<file path="src/rtl/gpio_stream_port_if.sv">
// Data-memory bus target port plus 8-bit GPIO stream.
// Master = pipeline/sink side, slave = gpio_stream_port.
interface gpio_stream_port_if;
  logic        wmem;
  logic        rmem;
  logic [31:0] addr;
  logic [31:0] wdata;
  logic [31:0] rdata;
  logic        sel;
  logic [7:0]  gpio_data;
  logic        gpio_valid;
  logic        gpio_ready;

  modport master (
    output wmem, rmem, addr, wdata, gpio_ready,
    input  rdata, sel, gpio_data, gpio_valid
  );

  modport slave (
    input  wmem, rmem, addr, wdata, gpio_ready,
    output rdata, sel, gpio_data, gpio_valid
  );
endinterface

</file>
<file path="src/rtl/gpio_stream_port.sv">
// Store-fed byte FIFO draining to a valid/ready GPIO stream.
// Optional output pacing via macro GPIO_PACE_EN.
module gpio_stream_port #(
  parameter logic [31:0] BASE_ADDR   = 32'h0000_0400,
  parameter int          DEPTH       = 8,
  parameter int          PACE_CYCLES = 4
) (
  input  logic clk,
  input  logic rst,
  gpio_stream_port_if.slave bus
);
  localparam int AW = $clog2(DEPTH);
  localparam int CW = AW + 1;

  typedef enum logic {IDLE, SEND} state_t;

  state_t          state_q, state_d;
  logic [7:0]      mem [DEPTH];
  logic [AW-1:0]   rd_q, wr_q;
  logic [CW-1:0]   count_q;
  logic [7:0]      last_q;
  logic [7:0]      data_q;
  logic            en_q, ovf_q;
  logic            sel_data, sel_stat, sel_ctrl;
  logic            full, empty;
  logic            push_req, push_ok, ovf_set, ovf_clr;
  logic            load, xfer, can_load;
  logic            b2b, pace_ok, pace_busy;
  logic [31:0]     status;
  logic            unused;

  assign sel_data = bus.addr == BASE_ADDR;
  assign sel_stat = bus.addr == BASE_ADDR + 32'd1;
  assign sel_ctrl = bus.addr == BASE_ADDR + 32'd2;
  assign bus.sel  = sel_data | sel_stat | sel_ctrl;

  assign full  = count_q == CW'(DEPTH);
  assign empty = count_q == '0;

  assign push_req = bus.wmem && sel_data;
  assign push_ok  = push_req && (!full || load);
  assign ovf_set  = push_req && full && !load;
  assign ovf_clr  = bus.wmem && sel_ctrl && bus.wdata[1];

  assign xfer     = (state_q == SEND) && bus.gpio_ready;
  assign can_load = en_q && !empty && pace_ok;

`ifdef GPIO_PACE_EN
  localparam int PW = $clog2(PACE_CYCLES + 2);
  logic [PW-1:0] pace_q;

  // Counter expiring at this edge already allows the next load.
  assign b2b       = 1'b0;
  assign pace_ok   = pace_q <= PW'(1);
  assign pace_busy = pace_q != '0;

  always_ff @(posedge clk) begin
    if (!rst) begin
      pace_q <= '0;
    end else if (xfer) begin
      pace_q <= PW'(PACE_CYCLES);
    end else if (pace_q != '0) begin
      pace_q <= pace_q - PW'(1);
    end
  end
`else
  logic unused_pace;
  assign unused_pace = |PACE_CYCLES;
  assign b2b         = 1'b1;
  assign pace_ok     = 1'b1;
  assign pace_busy   = 1'b0;
`endif

  always_comb begin
    state_d = state_q;
    load    = 1'b0;
    unique case (state_q)
      IDLE: begin
        if (can_load) begin
          load    = 1'b1;
          state_d = SEND;
        end
      end
      SEND: begin
        if (bus.gpio_ready) begin
          if (can_load && b2b) begin
            load = 1'b1;
          end else begin
            state_d = IDLE;
          end
        end
      end
      default: state_d = IDLE;
    endcase
  end

  always_ff @(posedge clk) begin
    if (!rst) begin
      state_q <= IDLE;
      data_q  <= '0;
    end else begin
      state_q <= state_d;
      if (load) data_q <= mem[rd_q];
    end
  end

  always_ff @(posedge clk) begin
    if (push_ok) mem[wr_q] <= bus.wdata[7:0];
  end

  always_ff @(posedge clk) begin
    if (!rst) begin
      rd_q    <= '0;
      wr_q    <= '0;
      count_q <= '0;
      last_q  <= '0;
      en_q    <= 1'b1;
      ovf_q   <= 1'b0;
    end else begin
      if (push_ok) begin
        wr_q   <= wr_q + AW'(1);
        last_q <= bus.wdata[7:0];
      end
      if (load) rd_q <= rd_q + AW'(1);
      if (push_ok && !load) begin
        count_q <= count_q + CW'(1);
      end else if (!push_ok && load) begin
        count_q <= count_q - CW'(1);
      end
      if (bus.wmem && sel_ctrl) en_q <= bus.wdata[0];
      // Set wins over a simultaneous clear.
      if (ovf_set) begin
        ovf_q <= 1'b1;
      end else if (ovf_clr) begin
        ovf_q <= 1'b0;
      end
    end
  end

  assign status = {21'b0, pace_busy, ovf_q,
                   5'(count_q), 2'b0, empty, full};

  always_comb begin
    bus.rdata = '0;
    unique case (1'b1)
      sel_data: bus.rdata = {24'b0, last_q};
      sel_stat: bus.rdata = status;
      sel_ctrl: bus.rdata = {31'b0, en_q};
      default:  bus.rdata = '0;
    endcase
  end

  assign bus.gpio_valid = state_q == SEND;
  assign bus.gpio_data  = data_q;

  assign unused = ^{bus.rmem, bus.wdata[31:8]};
endmodule

</file>
<file path="src/flat_wrapper.sv">
// flat-port wrapper written by rule: the top's interface ports become plain ports
module gpio_stream_port_flat 
#(
  parameter logic [31:0] BASE_ADDR   = 32'h0000_0400,
  parameter int          DEPTH       = 8,
  parameter int          PACE_CYCLES = 4
)
  (clk, rst, bus_wmem, bus_rmem, bus_addr, bus_wdata, bus_gpio_ready, bus_rdata, bus_sel, bus_gpio_data, bus_gpio_valid);
  gpio_stream_port_if bus_i ();
  input  logic clk;
  input  logic rst;
  input wire logic [$bits(bus_i.wmem)-1:0] bus_wmem;
  input wire logic [$bits(bus_i.rmem)-1:0] bus_rmem;
  input wire logic [$bits(bus_i.addr)-1:0] bus_addr;
  input wire logic [$bits(bus_i.wdata)-1:0] bus_wdata;
  input wire logic [$bits(bus_i.gpio_ready)-1:0] bus_gpio_ready;
  output wire logic [$bits(bus_i.rdata)-1:0] bus_rdata;
  output wire logic [$bits(bus_i.sel)-1:0] bus_sel;
  output wire logic [$bits(bus_i.gpio_data)-1:0] bus_gpio_data;
  output wire logic [$bits(bus_i.gpio_valid)-1:0] bus_gpio_valid;
  assign bus_i.wmem = bus_wmem;
  assign bus_i.rmem = bus_rmem;
  assign bus_i.addr = bus_addr;
  assign bus_i.wdata = bus_wdata;
  assign bus_i.gpio_ready = bus_gpio_ready;
  assign bus_rdata = bus_i.rdata;
  assign bus_sel = bus_i.sel;
  assign bus_gpio_data = bus_i.gpio_data;
  assign bus_gpio_valid = bus_i.gpio_valid;
  gpio_stream_port #(.BASE_ADDR(BASE_ADDR), .DEPTH(DEPTH), .PACE_CYCLES(PACE_CYCLES)) u_core (.clk(clk), .rst(rst), .bus(bus_i));
endmodule
</file>
<file path="config.mk">
export PLATFORM = asap7
export DESIGN_NAME = gpio_stream_port_flat
export DESIGN_NICKNAME = d
export VERILOG_FILES = /design/src/rtl/gpio_stream_port_if.sv /design/src/rtl/gpio_stream_port.sv /design/src/flat_wrapper.sv
export SDC_FILE = /design/constraint.sdc
export NUM_CORES = 1
export LEC_CHECK = 0
export BUFFER_PORTS_ARGS = -buffer_cell BUFx4_ASAP7_75t_R
export CORE_MARGIN = 1.2
export CORE_UTILIZATION = 44
export CORNER = TC
export DETAILED_ROUTE_END_ITERATION = 16
export PLACE_DENSITY = 0.8
export SYNTH_ARGS = -nofsm -noshare
export SYNTH_HDL_FRONTEND = slang
export SYNTH_SLANG_ARGS = --single-unit
</file>
<file path="constraint.sdc">
# times in ps, capacitances in fF
create_clock -name clk -period 340 [get_ports clk]
set_input_delay 34 -clock clk [delete_from_list [all_inputs] [get_ports clk]]
set_output_delay 34 -clock clk [all_outputs]
set_load 0.5 [all_outputs]
</file>
After elaboration in Yosys (flattened, before gate mapping)
Memory sizes are Yosys's and may differ from the RTL's. A register that Yosys moved wholly into a read port is not among the register bits.
Cells that the tools add are included.
- input port bits: 69
- memories: 1
- register bits after elaboration: 21
- bits in writable memories: 64
- output and inout bits: 42
- memories (name ; words ; bits a word ; read ports ; clocked after memory_dff ; write ports ; line ; source):
    u_core.mem ; 8 ; 8 ; 1 ; 1 ; 1 ; gpio_stream_port.sv:18 ; logic [7:0] mem [DEPTH];
- equal/unequal tests: 4
- reduce and logical (&&, ||, !) cells: 18
- multiplexer cells: 12
- add/subtract/negate cells: 4
- bitwise logic cells: 3
- operator list (operator ; count):
    32-bit by 11-bit equality test with 1-bit output (second input constant) ; 3
    10-bit case mux with 3 select lines ; 1
    1-bit logical AND ; 9
    4-bit 2-to-1 mux ; 2
    1-bit 2-to-1 mux ; 7
    3-bit by 1-bit adder with 3-bit output (second input constant) ; 2
    1-bit logical NOT ; 5
    4-bit by 1-bit adder with 4-bit output (second input constant) ; 1
    4-bit equality test (second input constant) ; 1
    4-bit logical NOT ; 1
    1-bit case mux with 2 select lines ; 2
    2-bit nonzero test ; 2
    4-bit by 1-bit subtractor with 4-bit output (second input constant) ; 1
    1-bit bitwise OR ; 2
    1-bit logical OR ; 1
    1-bit inverter ; 1

Logic depth before layout (Yosys ltp)
Gate-level depths: netlist of the first run.
- depth in word-level cells: 12
- gate-level depth with buffers: 10
- gate-level depth less buffers: 10

Worst setup path before layout of the first run
No wires, ideal clock.
- path kind: register -> register
- start: register u_core.count_q[0]
- end: register u_core.count_q[1]
- required time: 319.9 ps
- arrival: 332.4 ps
- cell stages (with the launch flop): 11
- library setup time: 20.1 ps
- setup slack: -12.5 ps
- cell sequence: DFFHQNx1 -> AND3x1 -> AND2x2 -> OR3x1 -> BUFx2 -> AND4x1 -> INVx1 -> FAx1 -> INVx1 -> AO21x1 -> OA211x2
- longest elaborated chain between the ends: 11
- elaborated cells on any way between the ends: 19
- ends and longest elaborated chain (item ; line ; source):
    start, declared ; gpio_stream_port.sv:20 ; logic [CW-1:0] count_q;
    start signal, assigned ; gpio_stream_port.sv:126 ; count_q <= count_q + CW'(1);
    start signal, assigned ; gpio_stream_port.sv:128 ; count_q <= count_q - CW'(1);
    4-bit logical NOT ; gpio_stream_port.sv:38 ; assign empty = count_q == '0;
    1-bit logical NOT ; gpio_stream_port.sv:46 ; assign can_load = en_q && !empty && pace_ok;
    1-bit logical AND ; gpio_stream_port.sv:46 ;
    1-bit 2-to-1 mux ; gpio_stream_port.sv:79, gpio_stream_port.sv:86 ;
    1-bit 2-to-1 mux ; gpio_stream_port.sv:85 ; if (bus.gpio_ready) begin
    1-bit case mux with 2 select lines ; gpio_stream_port.sv:77 ; unique case (state_q)
    1-bit logical OR ; gpio_stream_port.sv:41 ; assign push_ok = push_req && (!full || load);
    1-bit logical AND ; gpio_stream_port.sv:41 ;
    1-bit logical NOT ; gpio_stream_port.sv:127 ; end else if (!push_ok && load) begin
    1-bit logical AND ; gpio_stream_port.sv:127 ;
    2-bit nonzero test (no line) ; n/a ;
Several ways; a longest one is shown, not always the timed one. The select of a mux whose other input is x is not followed.
A chain may end at the register's enable or synchronous reset.

Worst setup path after layout of the first run
- start: register u_core.count_q[1]
- end: memory u_core.mem[6][5]
- longest elaborated chain between the ends: 10
- elaborated cells on any way between the ends: 12
- ends and longest elaborated chain (item ; line ; source):
    4-bit logical NOT ; gpio_stream_port.sv:38 ;
    1-bit logical NOT ; gpio_stream_port.sv:46 ;
    1-bit logical AND ; gpio_stream_port.sv:46 ;
    1-bit 2-to-1 mux ; gpio_stream_port.sv:79, gpio_stream_port.sv:86 ;
    1-bit 2-to-1 mux ; gpio_stream_port.sv:85 ;
    1-bit case mux with 2 select lines ; gpio_stream_port.sv:77 ;
    1-bit logical OR * ; gpio_stream_port.sv:41 ;
    1-bit logical AND * ; gpio_stream_port.sv:41 ;
    1-bit 2-to-1 mux * ; gpio_stream_port.sv:108 ; if (push_ok) mem[wr_q] <= bus.wdata[7:0];
    1-bit 2-to-1 mux (not written as such) * ; gpio_stream_port.sv:108 ;
    end, declared ; gpio_stream_port.sv:18 ;
Every way passes the cells marked *; elsewhere a longest branch is shown, timed or not.

==> impl_results.md, run 1 <==
* DP HPWL at roughly 1 mm
* Synthesized area per cell at 0.124 µm²
* Top-count cell post-synth: NAND2x1
* Multi-input logic area at about 34 µm²
* DIE AREA at 229 µm²
* Synth area leader: DFFHQNx1
* Pre-CTS WS at -20.8 ps
* WL M4 at 122 µm
* Setup_tns at 0 ps
* DIE WIDTH at about 15 µm
* Leakage at between 80 and 90 nW
* Latest clock arrival within the worst-skew pair at 67 ps
* Placed insts at 714
* Starting Density at 45.3%
* Worst clock skew at 5.72 ps
* Synth Flop Type: DFFHQNx1
* Fill count at 777
* Clock transition at path regs at 30 ps
* DRC violations left at 0
* Num rows at 46
* Layout cell share with drive strength beyond 1 at 40.6%
* Worst slew margin at between 60 and 70%
* Port-buffer cells at 62
* Area contributors post-synth: DFFHQNx1 (38%), NAND2x1 (14%), OA21x2 (9.9%)
* Worst Setup Start Kind: flop
* Tot GR Track Use at 7.59%
* Drt total wl at 1.40 mm
* WL M2 at 505 µm
* Hold crit path type: input port to flop
* Worst-margin pin slew at between 100 and 150 ps
* Maximum root-to-sink buffer count at 2
* Clock sinks at 93
* Htree depth at 3
* Outcome: completed
* Clk root buf: BUFx4
* Vias at 5065
* Final cell count without fillers at 737
* Ys Warns at 1
* Final Cycle Share at a little over nine tenths
* Congestion Overflow GR at 0
* Seq. cell area at 27.1 µm²
* Period minus WS final at 331 ps
* Final net count at 710
* Arrival time worst endpoint at between 300 and 400 ps
* Worst Hold Depth at 2
* Worst-path fanout max at 16
* Max Cap Viol at 0
* Maximum VDD drop at 0.00346 V
* Post-route antenna net violation count at 0
* RSZ-0062 raised after global routing: no
* Vias per cell at 6.87
* Critical Path End Type: flop
* WP data required at approximately 400 ps
* Cell Area, Synth at 71.2 µm²
* Max-slew violation count at 0
* Area Overhead vs Synth at 14.5%
* Largest net degree at the start of global routing at 31
* Cells after synthesis at roughly 570
* Wire length per cell at 1.90 µm
* Total power at about 0.97 mW
* Kind of critical path: flop to flop
* Area after DPL at 78.1 µm²
* PnR worst setup slack at between 9 and 10 ps
* Post-synthesis cell type count at 27
* Reg2Reg Depth at 7
* Max Freq at 3.03 GHz
* CTS tree: built
* Vias in the first global route at 4725
* Final hold vios at 0
* Power per cell area at 11900 nW/µm²
* I/O pins at 111
* M3 WL at 689 µm
* Flop-to-flop setup slack at about 9.4 ps
* Detailed Route Iter0 Violations at ~100
* Core area at 157 µm²
* First-pass GRT wire length at 2.25 mm
* Register area share after synthesis at about two fifths
* Most common library cells after synthesis: NAND2x1 (114), DFFHQNx1 (93), OA21x2 (69)
* First-pass DRT Iterations at 4
* Resized cells post-CTS at 0
* Uppermost layer routed: M5
* ANT cells at 0
* CTS Buf Count at 9
* Flop and latch count out of synthesis at 93
* Gpl congestion at between 0.5 and 0.6
* Vert. Die Dim at 15.1 µm
* Post-route cell area at 81.5 µm²
* Share of the synthesized area in the top cell type at 38.1%
* Synth async-reset ratio at 0%
* Finish-stage setup viols at 0
-- sequential cells by signal, summed over array words and instances, names as in the netlist --
register	flops
u_core.mem	64
u_core.bus.gpio_data	8
u_core.last_q	8
u_core.count_q	4
u_core.rd_q	3
u_core.wr_q	3
u_core.bus.gpio_valid	1
u_core.en_q	1
u_core.ovf_q	1
-- routing by layer --
metal  vias up  GRT usage, %
M1        1999             -
M2        2687          16.2
M3         306          15.4
M4          73          1.88
M5           0          3.36
M6           0             0
M7           -             0
-- power by group --
part / leakage (nW) / total, mW / switching [mW] / internal, mW
clock network: 3.77 / 0.266 / 0.123 / 0.143
logic: 60.2 / 0.321 / 0.150 / 0.171
registers: 20.1 / 0.384 / 0.0177 / 0.366
-- kinds of logic after synthesis --
logic type | count (synthesis) | share of synthesized area [%]
compound gates | 145 | 21.9
xor+xnor | 3 | 0.676
fa+ha+maj | 1 | 0.287
buf+inv | 133 | 13.6
flops | 93 | 38.1
other cells | 1 | 0.0615
simple gates | 197 | 25.4
-- cell usage in the layout, fill, tap and decap left out --
master / count
AND2x2: 8
AND2x4: 1
AND3x1: 9
AND3x2: 1
AND4x1: 2
AO21x1: 13
AOI21x1: 4
BUFx2: 7
BUFx24: 3
BUFx3: 24
BUFx4: 71
BUFx6f: 12
CKINVDCx5p33: 1
DFFHQNx1: 92
DFFHQNx2: 1
FAx1: 1
INVx1: 62
INVx3: 1
INVx5: 1
INVx8: 1
NAND2x1: 114
NAND2x2: 1
NAND3x1: 1
NOR2x1: 6
NOR3x1: 3
OA211x2: 55
OA21x2: 69
OA22x2: 1
OAI21x1: 3
OR2x2: 1
OR3x1: 25
OR4x1: 17
OR5x1: 8
TIELOx1: 23
XNOR2x2: 3
-- path summary, 6_finish.rpt --
path,start,to
setup / recovery,u_core.count_q[1],u_core.mem[6][5]
hold / removal,bus_wdata[1],u_core.mem[6][1]
setup reg to reg,u_core.count_q[1],u_core.mem[6][5]
hold reg to reg,u_core.mem[1][3],u_core.mem[1][3]
-- worst max-delay path, stage by stage, from the launching register on --
cell	delay, ps
DFFHQNx1	65
AND3x2	31
OA211x2	39
OR5x1	64
OR4x1	48
BUFx6f	26
NAND2x1	17
OA21x2	23
-- final cells by class --
class                   count  share of cell area [%]
inverters                  62                    3.33
multi-input cells         346                    42.2
clock buffers              12                    2.74
clock inverters             4                   0.787
flip-flops and latches     93                    33.3
tie cells                  23                    1.23
well taps                  92                    3.29
repair buffers            105                    13.1
-- what timing repair did --
item,4_1_cts,5_1_grt
hold endpoints to repair,1,25
endpoints found under the setup margin,0,0
setup buffers,0,0
hold buffers,1,6
-- through the flow --
stage               hold slack (ps)  utilization [%]
global route                   1.42             51.9
CTS                           0.466             51.7
floorplan                      56.5                -
global placement               65.4             49.8
detailed placement             65.2             49.8
finish                         5.31             51.9
(Power assumes the default switching activity.)
==> inputs of run 2 (changes only) <==
--- a/config.mk
+++ b/config.mk
@@ -6,11 +6,13 @@
 export NUM_CORES = 1
 export LEC_CHECK = 0
 export BUFFER_PORTS_ARGS = -buffer_cell BUFx4_ASAP7_75t_R
+export CELL_PAD_IN_SITES_DETAIL_PLACEMENT = 1
+export CELL_PAD_IN_SITES_GLOBAL_PLACEMENT = 2
 export CORE_MARGIN = 1.2
-export CORE_UTILIZATION = 44
+export CORE_UTILIZATION = 38
 export CORNER = TC
 export DETAILED_ROUTE_END_ITERATION = 16
-export PLACE_DENSITY = 0.8
+export PLACE_DENSITY = 0.95
 export SYNTH_ARGS = -nofsm -noshare
 export SYNTH_HDL_FRONTEND = slang
 export SYNTH_SLANG_ARGS = --single-unit
==> constraint.sdc (replaced) <==
# times in ps, capacitances in fF
create_clock -name clk -period 405 [get_ports clk]
set_input_delay 40.5 -clock clk [delete_from_list [all_inputs] [get_ports clk]]
set_output_delay 40.5 -clock clk [all_outputs]
set_load 0.5 [all_outputs]
==> run 2 against run 1 <==
First-iteration DRC count decreased by 9.7%. Combinational power decreased by 23%. Flip-flop and latch count unchanged. Critical endpoint is now u_core.mem[7][2]. Largest cell class unchanged.
==> impl_results.md, run 2 (same netlist as run 1, synthesis figures left out) <==
* Outcome: completed
* Finish-stage setup viols at 0
* Post-CTS setup buffers at 0
* Period minus WS final at 363 ps
* Worst slew margin at 63.0%
* Sw Ratio at 29.2%
* Congestion Overflow GR at 0
* Resized cells post-CTS at 0
* First-pass GRT wire length at about 2.3 mm
* Maximum VDD drop at 0.00287 V
* Vert. Die Dim at 16.1 µm
* Wire length per cell at 2.01 µm
* Vias per cell at 6.68
* Slowest CP cell: OR5x1
* Clk root buf: BUFx4
* Final hold vios at 0
* Internal power at approximately 0.56 mW
* Leakage at 77.8 nW
* Worst-margin pin slew at 118 ps
* Num rows at 50
* DIE WIDTH at 16.1 µm
* WP data required at 459 ps
* Final core utilization at 42.7%
* Commonest non-fill, non-tap cell in the layout: NAND2x1
* Worst-path fanout max at 17
* Arrival time worst endpoint at 417 ps
* Clock sinks at 93
* Clock transition at path regs at 29 ps
* Worst clock skew at a little under 5 ps
* DIE AREA at roughly 260 µm²
* Fill count at 1160
* DP HPWL at about 1.1 mm
* Final net count at 682
* Max Freq at 2.76 GHz
* Htree depth at 3
* Max-slew violation count at 0
* Detailed Route Iter0 Violations at 93
* CTS Buf Count at 9
* Latest clock arrival within the worst-skew pair at 67 ps
* Starting Density at approximately two fifths
* Seq. cell area at 27.1 µm²
* Final cell count without fillers at roughly 720
* Vias at approximately 4800
* Switch Pwr at 0.231 mW
* I/O pins at between 100 and 150
* CTS tree: built
* Total power at 0.791 mW
* Core area at ~180 µm²
* Largest net degree at the start of global routing at 31
* Power per cell area at 10100 nW/µm²
* Area Overhead vs Synth at 10.3%
* Reg with most FFs: u_core.mem
* Maximum root-to-sink buffer count at 2
* Worst Setup Start Kind: flop
* Tot GR Track Use at 6.86%
* Port-buffer cells at 62
* Max reg flops at 64
* Multi-input logic area at 34.3 µm²
* Clock power share at 27.6%
* Vias in the first global route at 4762
* Hold crit path type: input port to flop
* ANT cells at 0
* Final Cycle Share at 89.6%
* First-pass DRT Iterations at 4
* Layout cell share with drive strength beyond 1 at between 30% and 40%
* Max stage delay on crit path at 68 ps
* Crit-path cells: AND3x1 > OA211x2 > OR5x1 > OR4x1 > BUFx3 > NAND2x1 > OA21x2
* Setup_tns at 0 ps
* Hold_buf cts at 0
* Most frequent cells in the layout: NAND2x1 (114), DFFHQNx1 (92), BUFx4 (71), OA21x2 (69), INVx1 (62)
* Post-route antenna net violation count at 0
* Placed insts at 701
* Kind of critical path: flop to flop
* Sequential share of power at between 40% and 50%
* RSZ-0062 raised after global routing: no
* Gate power share at 31.3%
* Critical Path End Type: flop
* DRC violations left at 0
* Gpl congestion at 0.534
* Drt total wl at 1.44 mm
* Max Cap Viol at 0
## run 2: per-layer routing
layer / share of wire, % / up-vias / wire length [µm] / track usage (%)
M1: - / 1943 / - / -
M2: 40 / 2592 / 584 / 14.8
M3: 48 / 172 / 695 / 13.9
M4: 5.6 / 86 / 81 / 2.25
M5: 5.6 / 0 / 81 / 2.39
M6: 0 / 0 / 0 / 0
M7: 0 / - / 0 / 0
## run 2: final timing paths
| check | from | end | slack [ps] | depth (start not counted) |
|---|---|---|---|---|
| min reg2reg | u_core.mem[1][6] | u_core.mem[1][6] | 65 | 2 |
| max | u_core.count_q[0] | u_core.mem[7][2] | 42 | 7 |
| max reg2reg | u_core.count_q[0] | u_core.mem[7][2] | 42 | 7 |
| min | bus_wdata[7] | u_core.mem[4][7] | 11 | 2 |
## run 2: final cells by class
cell class / count / area share (%)
clock inverter: 2 / 0.186
sequential: 93 / 34.6
multi-input combinational: 346 / 43.8
clock buffer: 14 / 3.14
tie: 23 / 1.28
inverter: 62 / 3.46
timing repair buffer: 77 / 9.88
tap: 100 / 3.72
## run 2: power groups by stage
stage | Combinational, mW | Sequential, mW | Clock (mW)
floorplan | 0.201 | 0.329 | 0
global placement | 0.243 | 0.337 | 0
detailed placement | 0.248 | 0.338 | 0
CTS | 0.249 | 0.326 | 0.221
global route | 0.260 | 0.327 | 0.228
finish | 0.247 | 0.325 | 0.218
## run 2: metrics by stage
stage                     area, µm²  setup WS, ps  hold WS (ps)
final                          78.5          42.3          10.7
after global routing           78.5          32.3          5.40
after global placement         75.9          25.6          65.5
after detailed placement       75.9          18.4          65.5
after floorplan                72.1          52.5          63.0
after CTS                      78.5          45.1          7.16
## run 2: worst max-delay path: cells and delay by family (launching register included)
family          cells  cell delay (ps)
compound gates      2               72
buf+inv             1               35
simple gates        4              167
flops               1               67
